File: src/rtl/aw_video_pkg.sv
// Shared types, op codes and page-resolution helper for the video command engine.
package aw_video_pkg;

    localparam int unsigned OP_W    = 3;
    localparam int unsigned ARG_W   = 8;
    localparam int unsigned PAGE_W  = 2;
    localparam int unsigned COLOR_W = 4;
    localparam int unsigned PAL_W   = 5;

    localparam logic [OP_W-1:0] OP_SELECT = 3'd0;
    localparam logic [OP_W-1:0] OP_FILL   = 3'd1;
    localparam logic [OP_W-1:0] OP_COPY   = 3'd2;
    localparam logic [OP_W-1:0] OP_BLIT   = 3'd3;
    localparam logic [OP_W-1:0] OP_SETPAL = 3'd4;

    localparam logic [ARG_W-1:0] PAGE_CUR  = 8'hFE;
    localparam logic [ARG_W-1:0] PAGE_BACK = 8'hFF;

    typedef enum logic [2:0] {
        ST_IDLE       = 3'd0,
        ST_FILL       = 3'd1,
        ST_COPY       = 3'd2,
        ST_COPY_DRAIN = 3'd3,
        ST_BLIT_WAIT  = 3'd4
    } state_t;

    // Command context captured at acceptance and used while the command runs.
    typedef struct packed {
        logic [PAGE_W-1:0]  src;
        logic [PAGE_W-1:0]  dst;
        logic [COLOR_W-1:0] colour;
        logic               blit_swap;
        logic [PAGE_W-1:0]  blit_page;
    } cmd_ctx_t;

    // Maps a page argument to a physical page; 0xFE/0xFF alias the work/back pages.
    function automatic logic [PAGE_W-1:0] resolve_page(
        input logic [ARG_W-1:0]  p,
        input logic [PAGE_W-1:0] work,
        input logic [PAGE_W-1:0] back
    );
        logic [PAGE_W-1:0] r;
        r = p[PAGE_W-1:0];
        if (p == PAGE_CUR) begin
            r = work;
        end else if (p == PAGE_BACK) begin
            r = back;
        end
        return r;
    endfunction

endpackage

File: src/rtl/aw_page_sweep.sv
// Pixel index counter shared by the fill and copy sweeps; saturates at the last pixel.
module aw_page_sweep #(
    parameter int unsigned NPIX  = 8,
    parameter int unsigned CNT_W = 3
) (
    input  logic             clk,
    input  logic             reset,
    input  logic             start,
    input  logic             step,
    output logic [CNT_W-1:0] index,
    output logic             done_c
);

    assign done_c = (index == CNT_W'(NPIX - 1));

    // Restart at zero on start, otherwise advance one pixel per step until the end.
    always_ff @(posedge clk) begin
        if (reset) begin
            index <= '0;
        end else if (start) begin
            index <= '0;
        end else if (step && !done_c) begin
            index <= index + CNT_W'(1);
        end
    end

endmodule

File: src/rtl/aw_video_cmd_engine.sv
// Executes VM video opcodes against a 4-page, 4-bpp framebuffer and owns the page/palette state.
module aw_video_cmd_engine
    import aw_video_pkg::*;
#(
    parameter int unsigned WIDTH  = 320,
    parameter int unsigned HEIGHT = 200,
    parameter int unsigned ADDR_W = 18
) (
    input  logic                clk,
    input  logic                reset,
    input  logic                cmd_valid,
    output logic                cmd_ready,
    input  logic [OP_W-1:0]     cmd_op,
    input  logic [ARG_W-1:0]    cmd_arg0,
    input  logic [ARG_W-1:0]    cmd_arg1,
    input  logic                vblank,
    output logic [ADDR_W-1:0]   fb_raddr,
    output logic                fb_re,
    input  logic [COLOR_W-1:0]  fb_rdata,
    output logic [ADDR_W-1:0]   fb_waddr,
    output logic [COLOR_W-1:0]  fb_wdata,
    output logic                fb_we,
    output logic [PAGE_W-1:0]   work_page,
    output logic [PAGE_W-1:0]   display_page,
    output logic [PAL_W-1:0]    palette_id,
    output logic                palette_strobe,
    output logic                busy
);

    localparam int unsigned NPIX  = WIDTH * HEIGHT;
    localparam int unsigned CNT_W = (NPIX > 1) ? $clog2(NPIX) : 1;

    // Linear framebuffer address of pixel n in a page, truncated to the bus width.
    function automatic logic [ADDR_W-1:0] pix_addr(input logic [PAGE_W-1:0] page,
                                                   input logic [CNT_W-1:0] n);
        return ADDR_W'(ADDR_W'(page) * ADDR_W'(NPIX) + ADDR_W'(n));
    endfunction

    state_t state, state_n;

    logic [PAGE_W-1:0]  work_q, work_n;
    logic [PAGE_W-1:0]  back_q, back_n;
    logic [PAGE_W-1:0]  disp_q, disp_n;
    logic [PAL_W-1:0]   pal_q, pal_n;
    logic               strobe_q, strobe_n;
    logic               re_q, re_n;
    logic               we_q, we_n;
    logic [ADDR_W-1:0]  raddr_q, raddr_n;
    logic [ADDR_W-1:0]  waddr_q, waddr_n;
    logic [COLOR_W-1:0] wdata_q, wdata_n;
    logic               copy_wr_q, copy_wr_n;
    cmd_ctx_t           ctx_q, ctx_n;

    logic               sweep_start, sweep_step, sweep_done_c;
    logic [CNT_W-1:0]   sweep_idx, idx_inc;
    logic [PAGE_W-1:0]  res0, res1;

    aw_page_sweep #(
        .NPIX  (NPIX),
        .CNT_W (CNT_W)
    ) u_sweep (
        .clk    (clk),
        .reset  (reset),
        .start  (sweep_start),
        .step   (sweep_step),
        .index  (sweep_idx),
        .done_c (sweep_done_c)
    );

    assign idx_inc = sweep_idx + CNT_W'(1);
    assign res0    = resolve_page(cmd_arg0, work_q, back_q);
    assign res1    = resolve_page(cmd_arg1, work_q, back_q);

    assign cmd_ready      = (state == ST_IDLE);
    assign busy           = ~cmd_ready;
    assign fb_raddr       = raddr_q;
    assign fb_re          = re_q;
    assign fb_waddr       = waddr_q;
    assign fb_we          = we_q;
    // Copy writes forward the read data straight through; it arrives in the write cycle.
    assign fb_wdata       = copy_wr_q ? fb_rdata : wdata_q;
    assign work_page      = work_q;
    assign display_page   = disp_q;
    assign palette_id     = pal_q;
    assign palette_strobe = strobe_q;

    // State register.
    always_ff @(posedge clk) begin
        if (reset) begin
            state <= ST_IDLE;
        end else begin
            state <= state_n;
        end
    end

    // Next-state and next-output decode; outputs are computed one cycle ahead.
    always_comb begin
        state_n     = state;
        work_n      = work_q;
        back_n      = back_q;
        disp_n      = disp_q;
        pal_n       = pal_q;
        strobe_n    = 1'b0;
        re_n        = 1'b0;
        we_n        = 1'b0;
        raddr_n     = raddr_q;
        waddr_n     = waddr_q;
        wdata_n     = wdata_q;
        copy_wr_n   = 1'b0;
        ctx_n       = ctx_q;
        sweep_start = 1'b0;
        sweep_step  = 1'b0;

        case (state)
            ST_IDLE: begin
                if (cmd_valid) begin
                    case (cmd_op)
                        OP_SELECT: begin
                            work_n = res0;
                        end
                        OP_SETPAL: begin
                            pal_n    = cmd_arg0[PAL_W-1:0];
                            strobe_n = 1'b1;
                        end
                        OP_FILL: begin
                            ctx_n.dst    = res0;
                            ctx_n.colour = cmd_arg1[COLOR_W-1:0];
                            sweep_start  = 1'b1;
                            we_n         = 1'b1;
                            waddr_n      = pix_addr(res0, '0);
                            wdata_n      = cmd_arg1[COLOR_W-1:0];
                            state_n      = ST_FILL;
                        end
                        OP_COPY: begin
                            ctx_n.src   = res0;
                            ctx_n.dst   = res1;
                            sweep_start = 1'b1;
                            re_n        = 1'b1;
                            raddr_n     = pix_addr(res0, '0);
                            state_n     = ST_COPY;
                        end
                        OP_BLIT: begin
                            ctx_n.blit_swap = (cmd_arg0 == PAGE_BACK);
                            ctx_n.blit_page = res0;
                            state_n         = ST_BLIT_WAIT;
                        end
                        default: begin
                        end
                    endcase
                end
            end
            ST_FILL: begin
                if (sweep_done_c) begin
                    state_n = ST_IDLE;
                end else begin
                    sweep_step = 1'b1;
                    we_n       = 1'b1;
                    waddr_n    = pix_addr(ctx_q.dst, idx_inc);
                    wdata_n    = ctx_q.colour;
                end
            end
            ST_COPY: begin
                // The pixel read this cycle becomes the write of the next cycle.
                we_n      = 1'b1;
                copy_wr_n = 1'b1;
                waddr_n   = pix_addr(ctx_q.dst, sweep_idx);
                if (sweep_done_c) begin
                    state_n = ST_COPY_DRAIN;
                end else begin
                    sweep_step = 1'b1;
                    re_n       = 1'b1;
                    raddr_n    = pix_addr(ctx_q.src, idx_inc);
                end
            end
            ST_COPY_DRAIN: begin
                state_n = ST_IDLE;
            end
            ST_BLIT_WAIT: begin
                if (vblank) begin
                    if (ctx_q.blit_swap) begin
                        disp_n = back_q;
                        back_n = disp_q;
                    end else begin
                        disp_n = ctx_q.blit_page;
                    end
                    state_n = ST_IDLE;
                end
            end
            default: begin
                state_n = ST_IDLE;
            end
        endcase
    end

    // Page, palette and framebuffer port registers.
    always_ff @(posedge clk) begin
        if (reset) begin
            work_q    <= 2'd0;
            back_q    <= 2'd1;
            disp_q    <= 2'd2;
            pal_q     <= '0;
            strobe_q  <= 1'b0;
            re_q      <= 1'b0;
            we_q      <= 1'b0;
            raddr_q   <= '0;
            waddr_q   <= '0;
            wdata_q   <= '0;
            copy_wr_q <= 1'b0;
            ctx_q     <= '0;
        end else begin
            work_q    <= work_n;
            back_q    <= back_n;
            disp_q    <= disp_n;
            pal_q     <= pal_n;
            strobe_q  <= strobe_n;
            re_q      <= re_n;
            we_q      <= we_n;
            raddr_q   <= raddr_n;
            waddr_q   <= waddr_n;
            wdata_q   <= wdata_n;
            copy_wr_q <= copy_wr_n;
            ctx_q     <= ctx_n;
        end
    end

endmodule

File: config.mk
export PLATFORM = ihp-sg13g2
export DESIGN_NAME = aw_video_cmd_engine
export DESIGN_NICKNAME = d
export VERILOG_FILES = /design/src/rtl/aw_video_pkg.sv /design/src/rtl/aw_page_sweep.sv /design/src/rtl/aw_video_cmd_engine.sv
export SDC_FILE = /design/constraint.sdc
export NUM_CORES = 1
export LEC_CHECK = 0
export BUFFER_PORTS_ARGS = -buffer_cell sg13g2_buf_2
export CORE_MARGIN = 22
export CORE_UTILIZATION = 55
export CTS_CLUSTER_SIZE = 5
export DETAILED_ROUTE_END_ITERATION = 10
export PLACE_DENSITY = 0.77
export SLEW_MARGIN = 40
export SYNTH_ARGS = -nofsm -noshare
export SYNTH_HDL_FRONTEND = slang
export SYNTH_SLANG_ARGS = --single-unit
File: constraint.sdc
create_clock -name clk -period 1.8 [get_ports clk]
set_input_delay 0.18 -clock clk [delete_from_list [all_inputs] [get_ports clk]]
set_output_delay 0.18 -clock clk [all_outputs]
set_load 0.02 [all_outputs]
Yosys cells after proc, flatten, opt, wreduce, memory -nomap -nowiden
Index checks and enable logic that the tools add are counted.

cells by class
  reductions and logical operators = 24
  bitwise logic cells = 2
  multiplexer cells = 38
  multipliers = 3
  equality and inequality tests = 21
  $add $sub $neg = 4

operators with widths
  kind                                                   count
  two-way mux 18 bit                                     6
  adder 18 x 16 -> 18 bit                                3
  case mux 18 bit (3 select lines)                       1
  case mux 18 bit (2 select lines)                       1
  equality test 8 bit, second input constant             4
  multiplier 2 x 7 -> 9 bit, second input constant       3
  AND reduction 3 bit                                    7
  adder 16 x 1 -> 16 bit, second input constant          1
  equality test 16 bit, second input constant            1
  two-way mux 4 bit                                      4
  two-way mux 3 bit                                      4
  case mux 3 bit (4 select lines)                        1
  AND reduction 4 bit                                    3
  two-way mux 1 bit                                      11
  two-way mux 2 bit                                      5
  equality test 3 x 2 -> 1 bit, second input constant    3
  case mux 3 bit (3 select lines)                        1
  inequality test 2 x 1 -> 1 bit, second input constant  4
  inequality test 2 bit, second input constant           4
  case mux 4 bit (2 select lines)                        1
  equality test 3 x 1 -> 1 bit, second input constant    2
  equality test 3 bit, second input constant             2
  logical NOT 3 bit                                      2
  nonzero test 2 bit                                     3
  12 further kinds                                       15

storage, ports and cells
  flip-flop bits (word level) = 85
  output and inout port bits = 54

Logic depth before layout (Yosys ltp)
  word-level depth = 7
  mapped depth = 12

Modules after synthesis
From an unflattened synthesis, not the netlist that was laid out.

unflattened totals
  cell total of the unflattened synthesis = 723
  area, all modules = 10336.3 um^2

by module, submodules not included
  module               area an instance (um^2)  cells each  instances
  aw_video_cmd_engine  8737.8                   626         1
  aw_page_sweep        1598.5                   97          1

Worst setup path after synthesis
Ideal clock, no wire load.

  kind = reg-to-reg
  from = register state[2]
  to = register waddr_q[14], in the netlist fb_waddr[14]
  setup slack = 0.264 ns
  stages on the path, launching flop included = 13
  arrival = 1.408 ns
  buffers on the path = 4
  cells stage by stage = dfrbpq_1 buf_4 or3_1 buf_2 inv_1 nand2_1 or4_1 buf_1 buf_4 nand3b_1 nand4_1 mux2_1 o21ai_1

between the ends
  word-level cells in the longest chain between the ends = 3
  elaborated cells between the ends (all ways) = 9

RTL lines
  item                                                                           line                        text
  from (decl)                                                                    aw_video_cmd_engine.sv:39   state_t state, state_n;
  from (signal assigned)                                                         aw_video_cmd_engine.sv:92   state <= state_n;
  logical NOT 3 bit *                                                            -
  via cmd_ready                                                                  aw_video_cmd_engine.sv:12   output logic cmd_ready,
  inequality test 2 x 1 -> 1 bit (no source line), or another cell as far along  -
  AND reduction 4 bit (no source line)                                           -
  to (signal assigned)                                                           aw_video_cmd_engine.sv:219  waddr_q <= waddr_n;
  to (decl)                                                                      aw_video_cmd_engine.sv:49   logic [ADDR_W-1:0] waddr_q, waddr_n;

The timed path passes the listed nets; every way through them passes the cells marked *.
A chain may end at the register's enable or synchronous reset.

Final worst setup path
  from = register u_sweep.index[3]
  to = register raddr_q[15], in the netlist fb_raddr[15]

between the ends
  word-level cells in the longest chain between the ends = 4
  elaborated cells between the ends (all ways) = 7

RTL lines
  item                              line                        text
  from (decl)                       aw_page_sweep.sv:10         output logic [CNT_W-1:0] index,
  from (signal assigned)            aw_page_sweep.sv:23         index <= index + CNT_W'(1);
  adder 16 x 1 -> 16 bit            aw_video_cmd_engine.sv:70   assign idx_inc = sweep_idx + CNT_W'(1);
  adder 18 x 16 -> 18 bit           aw_video_cmd_engine.sv:36   return ADDR_W'(ADDR_W'(page) * ADDR_W'(NPIX) + ADDR_W'(n));
  two-way mux 18 bit                aw_video_cmd_engine.sv:167  if (sweep_done_c) begin
  case mux 18 bit (2 select lines)  aw_video_cmd_engine.sv:114  case (state)
  to (signal assigned)              aw_video_cmd_engine.sv:218  raddr_q <= raddr_n;
  to (decl)                         aw_video_cmd_engine.sv:48   logic [ADDR_W-1:0] raddr_q, raddr_n;

Several ways; a longest one is shown, not always the timed one. The select of a mux whose other input is x is not followed.

==> run metrics <==
Starting Density=0.566; DP Area=0.0119 mm2; Final Cell Area=0.0128 mm2; Fin. Hold Viols=0; post-synthesis cell area=0.0107 mm2; hpwl dp=20,100 um; FF-to-FF End=fb_raddr[15]$_SDFFE_PP0P_; router iterations before antenna repair=4; Critical Path Sink=fb_raddr[15]$_SDFFE_PP0P_; CTS Sinks=85; Mean Syn Cell Area=14.4 um2; CP Launch Type=flip-flop; clock slew at reported path FFs=0.03 ns; I/O pin count=81; main flop type after synthesis=dfrbpq_1; clk root buf=buf_8; Die Ht=184 um; initial antenna violation count=0; Vias/cell=6.53; CP max stage delay=0.28 ns; layout net count=974; failing checks=max-fanout violations; RSZ-0062 raised after global routing=false; Placer Congestion=0.543; Fmax=592 MHz; CP bufs+invs=2; slowest CP cell=dfrbpq_1; PortBufs=80; final setup TNS=0 ns; cts hold-fix bufs=0; Hold Path Class=primary input to flip-flop; Synth cell types=34; Synth Register Bits=85; Post-CTS Setup Bufs=0; 1st-iter DRT viols=545; commonest non-fill, non-tap cells in the layout=91 x nor2_1, 91 x buf_2, 85 x dfrbpq_1, 85 x tiehi, 84 x buf_1; PD cells=396 mW/mm2; final clock skew=0.00612 ns; die width=184 um; worst r2r path cells=9; Clk Latency, worst-skew pair=0.29 ns; number of max-cap violations=0; row count=36; LEAKAGE=450 nW; CP Max Fanout=8; synthesized instance count=744; share of cells above drive strength 1=0.126; vias in the first global route=5,807; post-synthesis sequential area ratio=0.389; status=complete, but fails checks; Critical Path Sink Type=flip-flop; Final setup viols=0; Overall Global Routing Usage=0.101; post-cts sizing count=0; crit-path cells=nand3_1 > buf_4 > or3_1 > a22oi_1 > nand4_1 > buf_1 > a21oi_1 > or4_1 > nand3_1; largest net degree at the start of global routing=17; crit path DAT=1.86 ns; Slew Limit Fails=0; worst-case clock buffer depth=2; total gr overflow=0; YS warnings=1; Worst-Margin Slew=0.401 ns; Slew headroom=0.840; CP startpoint=u_sweep.index[3]$_SDFFE_PP0P_; Hold WS=0.122 ns; Num CTS Buffers=17; part of the cycle the worst path needs=0.939; Tapcell Cnt=0; CTS tree=done; Top cell by count, worst path=nand3_1; first-pass GRT wire length=39,300 um; final wirelength=25,600 um; hold path start=cmd_arg0[0]; critical path depth in cells=9; Min Clock Period, post-route=1.69 ns; post-route ant nets=0; critical path required time=1.97 ns; area delta synth->final=19.8%; Worst R2R Setup Slack=0.11 ns; r2r startpoint=u_sweep.index[3]$_SDFFE_PP0P_; via count=6,240; Ant. Diodes=0; Placeable Area=0.0189 mm2; pins over their fanout limit=1; Residual DRC=0; H-Tree Depth=4; Worst VDD drop=7.16 mV; Crit path max-delay family=simple AND/OR/NAND/NOR gates; drt wl/cell=26.8 um; critical path type=flip-flop to flip-flop; Die ar.=0.0337 mm2
-- stage by stage --
stage                      util  setup slack, ns  instances  power, W
final                     0.678            0.111        956   0.00508
after global placement    0.629            0.161        916   0.00309
after floorplan               -            0.264        828   0.00295
after global routing      0.678         0.000161        956   0.00522
after detailed placement  0.629            0.115        916   0.00310
after CTS                 0.672           0.0495        944   0.00509
-- state kept, by name, indices dropped and copies added (netlist names) --
register / flops
copy_wr_q: 1
display_page: 2
palette_strobe: 1
fb_raddr: 18
wdata_q: 4
back_q: 2
fb_we: 1
fb_waddr: 18
work_page: 2
fb_re: 1
state: 3
ctx_q: 11
palette_id: 5
u_sweep.index: 16
-- routing by layer --
| layer | part of all wire | global-route usage | wire [um] | vias to the layer above |
|---|---|---|---|---|
| Metal5 | 0.0043 | 0 | 109 | - |
| Metal4 | 0.084 | 0.00736 | 2160 | 20 |
| Metal3 | 0.42 | 0.148 | 10800 | 370 |
| Metal2 | 0.49 | 0.263 | 12600 | 2852 |
| Metal1 | - | - | - | 2998 |
-- cell type report --
cell class / count / area (um2)
inverter: 27 / 147
fill: 961 / 6100
timing repair buffer: 177 / 1460
clock buffer: 17 / 749
sequential: 85 / 4160
multi-input combinational: 554 / 5640
tie: 85 / 617
clock inverter: 11 / 59.9
-- where the power goes --
| part | internal (W) | switching [W] |
|---|---|---|
| Clock | 0.00135 | 0.000641 |
| Sequential | 0.00263 | 0.0000266 |
| Combinational | 0.000158 | 0.000276 |
-- synth_stat cells (all sizes together), types with 24 or more instances --
| library cell | instances | area share |
|---|---|---|
| dfrbpq | 85 | 0.39 |
| o21ai | 54 | 0.046 |
| nor3 | 25 | 0.023 |
| a21oi | 46 | 0.039 |
| nand2 | 56 | 0.039 |
| xnor2 | 25 | 0.034 |
| a221oi | 24 | 0.033 |
| buf | 77 | 0.071 |
| inv | 27 | 0.014 |
| nand3 | 38 | 0.032 |
| nor2 | 94 | 0.065 |
| and2 | 29 | 0.025 |
| a22oi | 26 | 0.026 |
-- logic make-up (layout without fill, tap and decap cells) --
kind of cell / count (synthesis) / count (layout) / share of synthesized area
xor gates and xnor gates: 40 / 40 / 0.0542
DFF: 85 / 85 / 0.389
AOI/OAI and AO/OA: 163 / 163 / 0.159
muxes: 21 / 21 / 0.0356
and+or+nand+nor: 330 / 330 / 0.277
buffers and inverters: 104 / 232 / 0.0848
other: 1 / 85 / 0.000677
-- worst min-delay path by stage --
stage | depth (start not counted) | end
CTS | 3 | ctx_q[2]$_SDFFE_PP0P_
global route | 3 | ctx_q[2]$_SDFFE_PP0P_
finish | 3 | ctx_q[2]$_SDFFE_PP0P_
floorplan | 2 | ctx_q[0]$_SDFFE_PP0P_
detailed placement | 2 | fb_waddr[5]$_SDFFE_PP0P_
global placement | 2 | fb_waddr[4]$_SDFFE_PP0P_
-- tightest hold or removal path, stage by stage --
cell and delay [ns]:
buf_2 0.07, nand4_1 0.06, a21oi_1 0.07
No activity file was read; power rests on OpenSTA's default activity.
